## src/rtl/snn_pkg.sv

```systemverilog
// Shared types and default sizes for the spiking-network output decoder.
package snn_pkg;

   localparam int unsigned DEF_N_CH  = 2;
   localparam int unsigned DEF_CNT_W = 8;
   localparam int unsigned DEF_WIN_W = 8;

   typedef enum logic {
      IDLE  = 1'b0,
      COUNT = 1'b1
   } dec_state_e;

   // Width of a channel index; at least one bit even for a single channel.
   function automatic int unsigned idx_width(input int unsigned n);
      return (n > 1) ? int'($clog2(n)) : 1;
   endfunction

endpackage

```

## src/rtl/spike_rate_decoder_if.sv

```systemverilog
// Result handshake bus between the rate decoder and its consumer.
interface spike_rate_decoder_if
   import snn_pkg::*;
#(
   parameter int unsigned N_CH  = DEF_N_CH,
   parameter int unsigned CNT_W = DEF_CNT_W
);

   localparam int unsigned IDX_W = idx_width(N_CH);

   logic                  out_valid;
   logic                  out_ready;
   logic [N_CH*CNT_W-1:0] counts;
   logic [IDX_W-1:0]      winner;
   logic                  tie;
   logic                  sat;
   logic                  drop;

   modport master (
      output out_valid, counts, winner, tie, sat, drop,
      input  out_ready
   );

   modport slave (
      input  out_valid, counts, winner, tie, sat, drop,
      output out_ready
   );

endinterface

```

## src/rtl/spike_sat_counter.sv

```systemverilog
// Per-channel saturating spike counter; exposes the value it will hold after this edge.
module spike_sat_counter
   import snn_pkg::*;
#(
   parameter int unsigned CNT_W = DEF_CNT_W
) (
   input  logic             clk,
   input  logic             rst,
   input  logic             clr,
   input  logic             inc,
   output logic [CNT_W-1:0] count_nxt_c,
   output logic             sat_nxt_c
);

   localparam logic [CNT_W-1:0] CNT_MAX = '1;

   logic [CNT_W-1:0] count_q;

   // Saturating increment: holds at the maximum instead of wrapping.
   always_comb begin
      count_nxt_c = count_q;
      if (inc && (count_q != CNT_MAX)) begin
         count_nxt_c = count_q + CNT_W'(1);
      end
      sat_nxt_c = (count_nxt_c == CNT_MAX);
   end

   // Clear overrides the update so the following window starts from zero.
   always_ff @(posedge clk) begin
      if (rst || clr) begin
         count_q <= '0;
      end else begin
         count_q <= count_nxt_c;
      end
   end

endmodule

```

## src/rtl/spike_rate_decoder.sv

```systemverilog
// Counts spikes per channel over a window and reports the most active channel.
module spike_rate_decoder
   import snn_pkg::*;
#(
   parameter int unsigned N_CH  = DEF_N_CH,
   parameter int unsigned CNT_W = DEF_CNT_W,
   parameter int unsigned WIN_W = DEF_WIN_W
) (
   input  logic                 clk,
   input  logic                 rst,
   input  logic                 en,
   input  logic [N_CH-1:0]      spike_in,
   input  logic [WIN_W-1:0]     win_len,
   spike_rate_decoder_if.master res
);

   localparam int unsigned IDX_W = idx_width(N_CH);

   dec_state_e            state_q;
   dec_state_e            state_d;
   logic [WIN_W-1:0]      win_q;
   logic [WIN_W-1:0]      cyc_q;
   logic                  start_c;
   logic                  last_c;
   logic                  clr_c;
   logic                  hs_c;
   logic                  load_c;

   logic [CNT_W-1:0]      cnt_nxt [N_CH];
   logic [N_CH-1:0]       sat_nxt;
   logic [N_CH*CNT_W-1:0] counts_c;
   logic [CNT_W-1:0]      best_cnt_c;
   logic [IDX_W-1:0]      best_idx_c;
   logic                  tie_c;
   logic                  sat_c;

   logic                  valid_q;
   logic [N_CH*CNT_W-1:0] counts_q;
   logic [IDX_W-1:0]      winner_q;
   logic                  tie_q;
   logic                  sat_q;
   logic                  drop_q;

   assign clr_c  = start_c || last_c;
   assign hs_c   = valid_q && res.out_ready;
   assign load_c = last_c && (!valid_q || res.out_ready);

   for (genvar g = 0; g < N_CH; g++) begin : g_ch
      spike_sat_counter #(.CNT_W(CNT_W)) u_cnt (
         .clk         (clk),
         .rst         (rst),
         .clr         (clr_c),
         .inc         ((state_q == COUNT) && spike_in[g]),
         .count_nxt_c (cnt_nxt[g]),
         .sat_nxt_c   (sat_nxt[g])
      );
   end

   // State register.
   always_ff @(posedge clk) begin
      if (rst) begin
         state_q <= IDLE;
      end else begin
         state_q <= state_d;
      end
   end

   // Next state: en is only looked at in IDLE and on the last sample of a window.
   always_comb begin
      state_d = state_q;
      start_c = 1'b0;
      last_c  = 1'b0;
      case (state_q)
         IDLE: begin
            if (en) begin
               start_c = 1'b1;
               state_d = COUNT;
            end
         end
         COUNT: begin
            if (cyc_q == win_q - WIN_W'(1)) begin
               last_c  = 1'b1;
               start_c = en;
               state_d = en ? COUNT : IDLE;
            end
         end
         default: state_d = IDLE;
      endcase
   end

   // Window length latch (zero means one cycle) and sample counter.
   always_ff @(posedge clk) begin
      if (rst) begin
         win_q <= '0;
         cyc_q <= '0;
      end else if (start_c) begin
         win_q <= (win_len == '0) ? WIN_W'(1) : win_len;
         cyc_q <= '0;
      end else if (state_q == COUNT) begin
         cyc_q <= last_c ? '0 : cyc_q + WIN_W'(1);
      end
   end

   // Winner, tie and saturation over the counts including this cycle's spikes.
   always_comb begin
      counts_c   = '0;
      best_cnt_c = cnt_nxt[0];
      best_idx_c = '0;
      tie_c      = 1'b0;
      sat_c      = |sat_nxt;
      for (int unsigned i = 0; i < N_CH; i++) begin
         counts_c[i*CNT_W +: CNT_W] = cnt_nxt[i];
         if (cnt_nxt[i] > best_cnt_c) begin
            best_cnt_c = cnt_nxt[i];
            best_idx_c = IDX_W'(i);
         end
      end
      for (int unsigned i = 0; i < N_CH; i++) begin
         if ((IDX_W'(i) != best_idx_c) && (cnt_nxt[i] == best_cnt_c)) begin
            tie_c = 1'b1;
         end
      end
   end

   // Result registers: load when free or being consumed, otherwise flag the loss.
   always_ff @(posedge clk) begin
      if (rst) begin
         valid_q  <= 1'b0;
         counts_q <= '0;
         winner_q <= '0;
         tie_q    <= 1'b0;
         sat_q    <= 1'b0;
         drop_q   <= 1'b0;
      end else if (load_c) begin
         valid_q  <= 1'b1;
         counts_q <= counts_c;
         winner_q <= best_idx_c;
         tie_q    <= tie_c;
         sat_q    <= sat_c;
         drop_q   <= 1'b0;
      end else begin
         if (hs_c) begin
            valid_q <= 1'b0;
            drop_q  <= 1'b0;
         end
         if (last_c && valid_q && !res.out_ready) begin
            drop_q <= 1'b1;
         end
      end
   end

   assign res.out_valid = valid_q;
   assign res.counts    = counts_q;
   assign res.winner    = winner_q;
   assign res.tie       = tie_q;
   assign res.sat       = sat_q;
   assign res.drop      = drop_q;

endmodule

```

## src/flat_wrapper.sv

```systemverilog
// flat-port wrapper written by rule: the top's interface ports become plain ports
module spike_rate_decoder_flat import snn_pkg::*;
#(
   parameter int unsigned N_CH  = DEF_N_CH,
   parameter int unsigned CNT_W = DEF_CNT_W,
   parameter int unsigned WIN_W = DEF_WIN_W
)
  (clk, rst, en, spike_in, win_len, res_out_valid, res_counts, res_winner, res_tie, res_sat, res_drop, res_out_ready);
  spike_rate_decoder_if #(.N_CH(N_CH), .CNT_W(CNT_W)) res_i ();
  input  logic clk;
  input  logic rst;
  input  logic en;
  input  logic [N_CH-1:0] spike_in;
  input  logic [WIN_W-1:0] win_len;
  output wire logic [$bits(res_i.out_valid)-1:0] res_out_valid;
  output wire logic [$bits(res_i.counts)-1:0] res_counts;
  output wire logic [$bits(res_i.winner)-1:0] res_winner;
  output wire logic [$bits(res_i.tie)-1:0] res_tie;
  output wire logic [$bits(res_i.sat)-1:0] res_sat;
  output wire logic [$bits(res_i.drop)-1:0] res_drop;
  input wire logic [$bits(res_i.out_ready)-1:0] res_out_ready;
  assign res_out_valid = res_i.out_valid;
  assign res_counts = res_i.counts;
  assign res_winner = res_i.winner;
  assign res_tie = res_i.tie;
  assign res_sat = res_i.sat;
  assign res_drop = res_i.drop;
  assign res_i.out_ready = res_out_ready;
  spike_rate_decoder #(.N_CH(N_CH), .CNT_W(CNT_W), .WIN_W(WIN_W)) u_core (.clk(clk), .rst(rst), .en(en), .spike_in(spike_in), .win_len(win_len), .res(res_i));
endmodule
```

## config.mk

```make
export PLATFORM = asap7
export DESIGN_NAME = spike_rate_decoder_flat
export DESIGN_NICKNAME = d
export VERILOG_FILES = /design/src/rtl/snn_pkg.sv /design/src/rtl/spike_rate_decoder_if.sv /design/src/rtl/spike_sat_counter.sv /design/src/rtl/spike_rate_decoder.sv /design/src/flat_wrapper.sv
export SDC_FILE = /design/constraint.sdc
export NUM_CORES = 1
export LEC_CHECK = 0
export ABC_AREA = 1
export BUFFER_PORTS_ARGS = -buffer_cell BUFx4_ASAP7_75t_R
export CORE_AREA = 1 1 11 11.2
export CORNER = BC
export DETAILED_ROUTE_END_ITERATION = 10
export DIE_AREA = 0 0 12 12.2
export PLACE_DENSITY = 0.85
export SETUP_SLACK_MARGIN = 10.0
export SYNTH_ARGS = -nofsm -noshare
export SYNTH_HDL_FRONTEND = slang
export SYNTH_HIERARCHICAL = 1
export SYNTH_MINIMUM_KEEP_SIZE = 0
export SYNTH_SLANG_ARGS = --single-unit
export TNS_END_PERCENT = 30
```

## constraint.sdc

```tcl
# times in ps, capacitances in fF
create_clock -name clk -period 390 [get_ports clk]
set_input_delay 97.5 -clock clk [delete_from_list [all_inputs] [get_ports clk]]
set_output_delay 97.5 -clock clk [all_outputs]
set_load 3 [all_outputs]
```

==> impl_metrics.py, run 1 <==
metrics = {
    "routing": {
        "drt_wl_total_um": 895,
        "via_per_inst": 6.09,
        "wl_per_cell_um": 1.51,
        "drc": 0,
        "drtAntennaViolNets": 0,
        "vias": 3597,
        "drtIter0Drc": 46,
        "first_pass_iters": 2,
    },
    "yosys": {
        "synth_most_common_cell": "INVx1",
        "synth_async_sr_flop_share_pct": 0,
        "synth_seq_cells": 54,
        "syn_area_per_cell_sq_um": 0.121,
        "synthFlopType": "DFFHQNx1",
        "syn_nets": 499,
        "yosys_warnings": 35,
        "synth_cells": 485,
        "synth_common_cells": "INVx1 (95), NOR2x1 (61), DFFHQNx1 (54), OAI21x1 (52), NAND2x1 (36)",
        "yosysUniqueCellTypes": 35,
        "netlist.area_leader.share_pct": 26.8,
        "synth.area.top_cells": "DFFHQNx1 (27%), OAI21x1 (10%), NOR2x1 (9.1%)",
        "syn_area_sq_um": 58.7,
        "synth_top_area_cell": "DFFHQNx1",
        "ys_seq_area_share_pct": 26.8,
    },
    "power_and_ir_drop": {
        "p_leak_uw": 0.0399,
        "peakVddDrop_uv": 2030,
        "powerDensity_nw_per_um2": 6640,
    },
    "floorplan": {
        "start_util_pct": 59.2,
        "dieWidth_um": 12,
        "rows": 37,
        "die_y_um": 12.2,
        "ioPinCount": 35,
        "core_area_sq_um": 99.3,
        "fp.dieArea_sq_um": 146,
    },
    "worst_setup_path": {
        "crit_path_max_fanout": 8,
        "end_kind": "register",
        "path_depth": 11,
        "crit_top_cell": "NOR2x1",
        "cp_cell_sequence": "NAND2x2 -> NOR2x2 -> NAND3x1 -> XOR2x2 -> NAND2x1 -> NOR2x1 -> NAND3x1 -> OAI21x1 -> NOR2x1 -> INVx1 -> NOR2x1",
        "startpoint_type": "register",
        "cp_slowest_cell": "DFFHQNx1",
        "critPathTopFamily": "simple AND/OR/NAND/NOR gates",
        "path_class": "register to register",
        "worstPathRequired_ps": 426,
        "max_stage_delay_ps": 66,
        "reg2regPathDepth": 11,
        "crit_arrival_ps": 370,
        "cp.buffers_inverters": 1,
    },
    "sta": {
        "fin_crit_sh_pct": 85.8,
        "finalCriticalPeriod_ps": 335,
        "worstMarginPinSlew_ps": 145,
        "hold_viol": 0,
        "max_freq_mhz": 2990,
        "clock_skew_ps": 4.63,
        "setup_violations": 0,
        "slew_viol_final": 0,
        "setup_tns_ps": 0,
        "grt_setup_unrepaired": "no",
        "timing.slew.headroom_pct": 54.6,
    },
    "global_route": {
        "grtUsageTotal_pct": 7.92,
        "grt_overflow_total": 0,
        "grt_first_pass_wirelength_um": 1580,
        "grt_max_degree": 36,
        "grt_pass1_vias": 3636,
    },
    "clocking": {
        "cts-root-buf": "BUFx2",
        "cts_made_buffers": 5,
        "post_cts_resized": 0,
        "cts_tree": "built",
        "cts_htree_levels": 2,
        "cts.sinks": 54,
        "postCtsSetupRepairBufs": 0,
        "clockBufferDepth": 2,
        "clkTransAtPathRegs_ps": 40,
        "clk_latency_ps": 46,
        "ctsHoldBuffers": 0,
    },
    "layout": {
        "fillers": 520,
        "nNetsFinal": 530,
        "multi_input_comb_area_sq_um": 37.4,
        "final-seq-area_sq_um": 15.7,
        "instances_no_fill": 591,
        "area_growth_pct": 8.91,
        "n_antenna_cell": 0,
        "layout-drive-gt1-share_pct": 26.5,
    },
    "min_path": {
        "hold_class": "register to register",
        "hold_depth": 3,
    },
    "job": {
        "drv_cap": 0,
    },
    "run_status": {
        "status": "finished, final reports clean",
    },
    "placement": {
        "hpwl_um": 729,
        "placed_cells_incl_taps": 583,
        "gp_congestion": 0.553,
        "port_buffers": 34,
    },
}
## worst register-to-register path, delay by kind of cell, from the launching register on
kind	cells	stage delay [ps]
flops	1	66
compound gates	1	28
simple gates	8	178
xor+xnor	1	28
buf+inv	1	25
## layout by cell type (no fill, tap or decap), types with 6 or more instances in the layout
master / synthesis / routed
NOR2x1: 61 / 61
AO21x1: 6 / 6
AND3x1: 10 / 10
NAND2x2: 8 / 8
NAND3x1: 16 / 16
NOR2x2: 21 / 21
BUFx4: 0 / 34
AND2x2: 20 / 20
NAND2x1: 36 / 36
INVx1: 95 / 95
OA21x2: 6 / 6
OAI21x1: 52 / 52
AOI21x1: 25 / 25
AND2x4: 12 / 12
DFFHQNx1: 54 / 54
NOR3x1: 14 / 14
XOR2x2: 11 / 11
## logic make-up (layout without fill, tap and decap cells)
logic type,Yosys count,after routing,synth area share (%)
and+or+nand+nor,205,205,39.0
buffers and inverters,110,142,9.53
AOI/OAI and AO/OA,96,96,19.2
DFF,54,54,26.8
xor gates and xnor gates,19,19,5.26
adders and majority gates,1,1,0.223
## stage by stage
stage               power (uW)  instance area [sq um]  util, %  worst slack, ps  hold WS [ps]
finish                     425                   64.0     64.5             55.5          46.9
global route               436                   64.0     64.5             41.1          49.9
CTS                        427                   64.0     64.5             56.3          47.5
detailed placement         330                   63.3     63.8             44.6          45.1
global placement           329                   63.3     63.8             49.9          45.1
floorplan                  319                   58.7        -             71.3          45.4
## state kept, by name, indices dropped and copies added (netlist names)
signal,count
u_core/res.counts,16
u_core/state_q,1
u_core/cyc_q,8
u_core/g_ch.u_cnt/count_q,16
u_core/res.out_valid,1
u_core/res.winner,1
u_core/res.tie,1
u_core/res.drop,1
u_core/win_q,8
u_core/res.sat,1
## power breakdown
part	leakage, uW	switching, uW	total [uW]	internal, uW
Clock	0.000462	77.7	103	25.0
Sequential	0.00888	5.79	218	212
Combinational	0.0305	66.9	104	37.6
## area by class of cell
type / count / share of cell area (%)
clock inverters: 3 / 0.479
well taps: 74 / 3.37
repair buffers: 37 / 5.83
inverters: 97 / 6.68
clock buffers: 5 / 0.570
flip-flops and latches: 54 / 24.6
multi-input cells: 321 / 58.5
## path summary, 6_finish.rpt
path / from / end / slack (ps)
max: u_core/win_q[1] / u_core/g_ch[1].u_cnt/count_q[2] / 55
min: u_core/res.winner / u_core/res.winner / 47
max reg2reg: u_core/win_q[1] / u_core/g_ch[1].u_cnt/count_q[2] / 55
min reg2reg: u_core/res.winner / u_core/res.winner / 47
## layer usage
metal / up-vias / global-route usage, % / routed length, um
M7: - / 0 / 0
M6: 0 / 0 / 0
M4: 19 / 2.11 / 66
M2: 1887 / 18.1 / 368
M1: 1554 / - / -
M3: 137 / 16.4 / 442
M5: 0 / 1.74 / 17
Note: power is estimated with default switching activity, not from simulation.
==> run 2: changes to the inputs <==
--- a/config.mk
+++ b/config.mk
@@ -7,10 +7,12 @@
 export LEC_CHECK = 0
 export ABC_AREA = 1
 export BUFFER_PORTS_ARGS = -buffer_cell BUFx4_ASAP7_75t_R
-export CORE_AREA = 1 1 11 11.2
+export CELL_PAD_IN_SITES_DETAIL_PLACEMENT = 0
+export CELL_PAD_IN_SITES_GLOBAL_PLACEMENT = 1
+export CORE_AREA = 1 1 12.2 12.4
 export CORNER = BC
 export DETAILED_ROUTE_END_ITERATION = 10
-export DIE_AREA = 0 0 12 12.2
+export DIE_AREA = 0 0 13.2 13.4
 export PLACE_DENSITY = 0.85
 export SETUP_SLACK_MARGIN = 10.0
 export SYNTH_ARGS = -nofsm -noshare
==> run 2 against run 1 <==
  * Cell count is 1.4% higher
  * Clock-buffer cell count grew 2
  * Die area up 21%
  * Worst setup slack better by 18 ps
  * First-iteration DRC count up 8.7%
  * Sequential share of layout area decreased by 0.41 points
  * Clock skew is 1.7 ps lower
  * Clock power up 66%
  * Critical path depth unchanged
  * Largest cell class unchanged
  * Highest routed layer unchanged
==> impl_metrics.py, run 2 (same netlist as run 1, synthesis figures left out) <==
metrics = {
    "run_status": {
        "status": "finished, final reports clean",
    },
    "min_path": {
        "min_to": "u_core/res.winner",
        "hold_depth": 3,
        "hp-start": "u_core/res.winner",
        "hold_class": "register to register",
    },
    "clocking": {
        "clkTransAtPathRegs_ps": 22,
        "ctsHoldBuffers": 0,
        "post_cts_resized": 0,
        "cts_made_buffers": 5,
        "clk_latency_ps": 45,
        "clockBufferDepth": 2,
        "postCtsSetupRepairBufs": 0,
        "cts-root-buf": "BUFx4",
        "cts_tree": "built",
        "cts.sinks": 54,
        "cts_htree_levels": 2,
    },
    "worst_setup_path": {
        "r2r-start": "u_core/win_q[1]",
        "startpoint_type": "register",
        "reg2regPathDepth": 11,
        "r2r_setup_slack_ps": 73,
        "crit_path_max_fanout": 8,
        "critPathLaunch": "u_core/win_q[1]",
        "crit_arrival_ps": 354,
        "end_kind": "register",
        "path_class": "register to register",
        "r2r_end": "u_core/g_ch[0].u_cnt/count_q[2]",
        "worstPathRequired_ps": 427,
    },
    "sta": {
        "grt_setup_unrepaired": "no",
        "timing.slew.headroom_pct": 70.3,
        "max_freq_mhz": 3160,
        "setup_violations": 0,
        "slew_viol_final": 0,
        "finalCriticalPeriod_ps": 317,
        "hold_viol": 0,
        "clock_skew_ps": 2.97,
        "worstMarginPinSlew_ps": 95.0,
        "setup_tns_ps": 0,
        "fin_crit_sh_pct": 81.2,
        "hold_ws_ps": 45.4,
    },
    "floorplan": {
        "core_area_sq_um": 123,
        "ioPinCount": 35,
        "die_y_um": 13.4,
        "start_util_pct": 47.7,
        "rows": 41,
        "fp.dieArea_sq_um": 177,
        "dieWidth_um": 13.2,
    },
    "placement": {
        "hpwl_um": 756,
        "placed_cells_incl_taps": 592,
        "dpl_cell_area_sq_um": 63.7,
        "gp_congestion": 0.543,
        "port_buffers": 34,
    },
    "layout": {
        "layout-drive-gt1-share_pct": 26.5,
        "instances_no_fill": 599,
        "fin_util_pct": 52.8,
        "nNetsFinal": 531,
        "n_antenna_cell": 0,
        "final_cell_mix": "INVx1 (95), NOR2x1 (61), DFFHQNx1 (54)",
        "area_growth_pct": 10.8,
        "final_area_sq_um": 65.1,
        "final_common_cell": "INVx1",
    },
    "global_route": {
        "grt_overflow_total": 0,
        "grt_pass1_vias": 3473,
        "grt_max_degree": 24,
        "grt_first_pass_wirelength_um": 1570,
        "grtUsageTotal_pct": 6.71,
    },
    "power_and_ir_drop": {
        "combPwrFrac_pct": 21.3,
        "p_sw_share_pct": 29.4,
        "p_clk_share_pct": 34.7,
        "p_int_uw": 348,
        "peakVddDrop_uv": 2980,
        "p_leak_uw": 0.0410,
        "p_sw_uw": 145,
        "seq_power_share_pct": 44.0,
        "powerDensity_nw_per_um2": 7570,
    },
    "routing": {
        "drc": 0,
        "first_pass_iters": 3,
        "drt_wl_total_um": 924,
        "vias": 3553,
        "drtIter0Drc": 50,
        "drtAntennaViolNets": 0,
        "via_per_inst": 5.93,
        "wl_per_cell_um": 1.54,
    },
    "job": {
        "drv_cap": 0,
    },
}
## run 2: cell count changes in the layout (fill, tap and decap cells not counted), sizes merged
cell,change
BUF,+3
INV,-3
## run 2: through the flow
stage               total power, uW  setup slack (ps)
detailed placement              331              45.8
global placement                329              49.1
finish                          493              73.4
global route                    504              57.8
CTS                             495              73.7
floorplan                       319              71.3
## run 2: area by class of cell
class / instances / area, sq um
clock buffers: 7 / 1.39
repair buffers: 38 / 3.88
multi-input cells: 321 / 37.4
well taps: 82 / 2.39
flip-flops and latches: 54 / 15.7
fillers: 653 / 58.1
inverters: 97 / 4.27
## run 2: metal layers
layer	part of all wire, %	GRT usage (%)	wire length, um	vias up
M5	2.1	1.62	19	0
M6	0	0	0	0
M4	4.4	1.74	41	21
M2	48	16.8	439	1889
M7	0	0	0	-
M3	46	12.6	424	89
M1	-	-	-	1554
## run 2: how the worst max path moves through the flow
stage	slack (ps)	endpoint
floorplan	71	u_core/res.winner
global placement	49	u_core/res.winner
detailed placement	46	u_core/res.winner
CTS	74	u_core/g_ch[0].u_cnt/count_q[2]
global route	58	u_core/res.winner
finish	73	u_core/g_ch[0].u_cnt/count_q[2]
## run 2: worst max-delay path, cell delays in order, from the launching register on
cell and delay [ps]:
DFFHQNx1 62, NAND2x2 32, NOR2x2 29, NAND3x1 28, XOR2x2 27, NAND2x1 9, NOR2x1 16, NAND3x1 20
OAI21x1 18, NOR2x1 23, INVx1 26, NOR2x1 13
## run 2: power groups by stage
stage               clock [uW]  combinational [uW]  sequential, uW
global placement             0                 104             225
global route               178                 110             217
detailed placement           0                 105             225
floorplan                    0                95.6             223
finish                     171                 105             217
CTS                        173                 105             217
==> run 3: changes to the inputs <==
==> constraint.sdc (replaced) <==
# times in ps, capacitances in fF
create_clock -name clk -period 310 [get_ports clk]
set_input_delay 77.5 -clock clk [delete_from_list [all_inputs] [get_ports clk]]
set_output_delay 77.5 -clock clk [all_outputs]
set_load 3 [all_outputs]
==> run 3 against run 2 <==
  * Die area unchanged
  * Final area is 2.5% higher
  * Register-to-register slack lost 48 ps
  * Via count is 4.1% higher
  * Flip-flop and latch count is the same
  * Sequential power is 25% higher
  * Critical endpoint is now u_core/g_ch[1].u_cnt/count_q[3]
  * Largest power group unchanged
  * Highest routed layer unchanged
==> impl_metrics.py, run 3 (same netlist as run 1, synthesis figures left out) <==
metrics = {
    "placement": {
        "port_buffers": 34,
        "hpwl_um": 787,
        "gp_congestion": 0.549,
    },
    "sta": {
        "worstMarginPinSlew_ps": 82.3,
        "timing.slew.headroom_pct": 74.3,
        "clock_skew_ps": 3.72,
        "finalCriticalPeriod_ps": 284,
        "fin_crit_sh_pct": 91.7,
        "grt_setup_unrepaired": "no",
        "setup_violations": 0,
        "slew_viol_final": 0,
        "hold_ws_ps": 46.1,
        "hold_viol": 0,
        "max_freq_mhz": 3520,
        "setup_tns_ps": 0,
    },
    "clocking": {
        "ctsHoldBuffers": 0,
        "cts_tree": "built",
        "cts_htree_levels": 2,
        "cts-root-buf": "BUFx4",
        "clk_latency_ps": 46,
        "cts.sinks": 54,
        "cts_made_buffers": 5,
        "clockBufferDepth": 2,
        "clkTransAtPathRegs_ps": 23,
    },
    "run_status": {
        "status": "finished, final reports clean",
    },
    "worst_setup_path": {
        "r2r_end": "u_core/g_ch[1].u_cnt/count_q[3]",
        "critPathLaunch": "u_core/win_q[2]",
        "worstPathRequired_ps": 346,
        "crit_path_max_fanout": 7,
        "crit_arrival_ps": 321,
        "crit_top_cell": "NOR2x1",
        "cp.buffers_inverters": 1,
        "path_depth": 11,
        "max_stage_delay_ps": 55,
        "cp_cell_sequence": "NAND2x2 -> NOR2x2 -> NAND3x1 -> XOR2x2 -> NAND2x1 -> NOR2x1 -> NAND3x1 -> OAI21x1 -> NOR2x1 -> INVx1 -> NOR2x1",
        "path_class": "register to register",
        "crit_path_end": "u_core/g_ch[1].u_cnt/count_q[3]",
        "startpoint_type": "register",
        "reg2regPathDepth": 11,
        "r2r-start": "u_core/win_q[2]",
        "critPathTopFamily": "simple AND/OR/NAND/NOR gates",
        "cp_slowest_cell": "DFFHQNx2",
        "r2r_setup_slack_ps": 26,
        "end_kind": "register",
    },
    "power_and_ir_drop": {
        "powerDensity_nw_per_um2": 9220,
        "peakVddDrop_uv": 6100,
        "fin_total_pwr_uw": 614,
        "p_leak_uw": 0.0428,
    },
    "layout": {
        "fillers": 646,
        "area_growth_pct": 13.5,
        "n_antenna_cell": 0,
        "nNetsFinal": 549,
        "layout-drive-gt1-share_pct": 29.7,
        "fin_util_pct": 54.1,
        "final_cell_mix": "INVx1 (93), NOR2x1 (61), DFFHQNx1 (53)",
        "final_common_cell": "INVx1",
    },
    "global_route": {
        "grtUsageTotal_pct": 7.09,
        "grt_overflow_total": 0,
        "grt_pass1_vias": 3548,
        "grt_first_pass_wirelength_um": 1630,
        "grt_max_degree": 36,
    },
    "floorplan": {
        "ioPinCount": 35,
        "fp.dieArea_sq_um": 177,
        "start_util_pct": 47.7,
        "core_area_sq_um": 123,
        "dieWidth_um": 13.2,
        "rows": 41,
        "die_y_um": 13.4,
    },
    "routing": {
        "drtIter0Drc": 34,
        "wl_per_cell_um": 1.56,
        "wl_m2_um": 461,
        "drc": 0,
        "first_pass_iters": 3,
        "vias": 3697,
        "wl_m3_um": 428,
        "via_per_inst": 5.98,
        "drt_wl_total_um": 965,
        "drtAntennaViolNets": 0,
        "wl_m4_um": 57,
    },
    "min_path": {
        "hold_class": "register to register",
        "hold_depth": 3,
    },
    "job": {
        "drv_cap": 0,
    },
}
[run 3: final cells by class]
cell class                      instances  area [sq um]  area share (%)
Inverter                               97          4.32            6.47
Clock buffer                            8          1.30            1.95
Timing Repair Buffer                   56          5.51            8.27
Sequential cell                        54          15.8            23.6
Tap cell                               82          2.39            3.59
Multi-Input combinational cell        321          37.4            56.1
[run 3: routing by layer]
metal  global-route usage, %  vias up  share of wire, %
M4                      2.16       19               5.9
M1                         -     1592                 -
M5                      1.52        0               1.8
M7                         0        -                 0
M6                         0        0                 0
M3                      12.6      123                44
M2                      18.4     1963                48
[run 3: how the worst min path moves through the flow]
| stage | start | endpoint | slack (ps) |
|---|---|---|---|
| floorplan | u_core/res.sat | u_core/res.sat | 45 |
| global placement | u_core/res.winner | u_core/res.winner | 45 |
| detailed placement | u_core/res.winner | u_core/res.winner | 46 |
| CTS | u_core/res.winner | u_core/res.winner | 47 |
| global route | u_core/res.winner | u_core/res.winner | 49 |
| finish | u_core/res.winner | u_core/res.winner | 46 |
[run 3: metrics by stage]
stage / setup WS [ps] / cells / area (sq um)
after floorplan: 13.3 / 485 / 58.8
after global placement: 4.38 / 606 / 65.0
after detailed placement: -0.248 / 606 / 65.0
after CTS: 13.6 / 614 / 66.3
after global routing: 11.6 / 618 / 66.7
final: 25.7 / 618 / 66.7
[run 3: repair_timing]
action,4_1_cts,5_1_grt
endpoints found under the hold margin,0,0
gates resized for setup,0,2
setup endpoints to repair,0,8
setup buffers,0,4
[run 3: worst reg2reg max path: cells and delay by family (launching register included)]
kind,cells,stage delay (ps)
xor+xnor,1,28
buf+inv,1,24
flops,1,55
simple gates,8,151
compound gates,1,18
[run 3: report_power, final]
group,total [uW],internal (uW),switching [uW]
sequential,271,266,5.64
combinational,142,53.8,87.9
clock,201,111,90.1
total,614,431,184
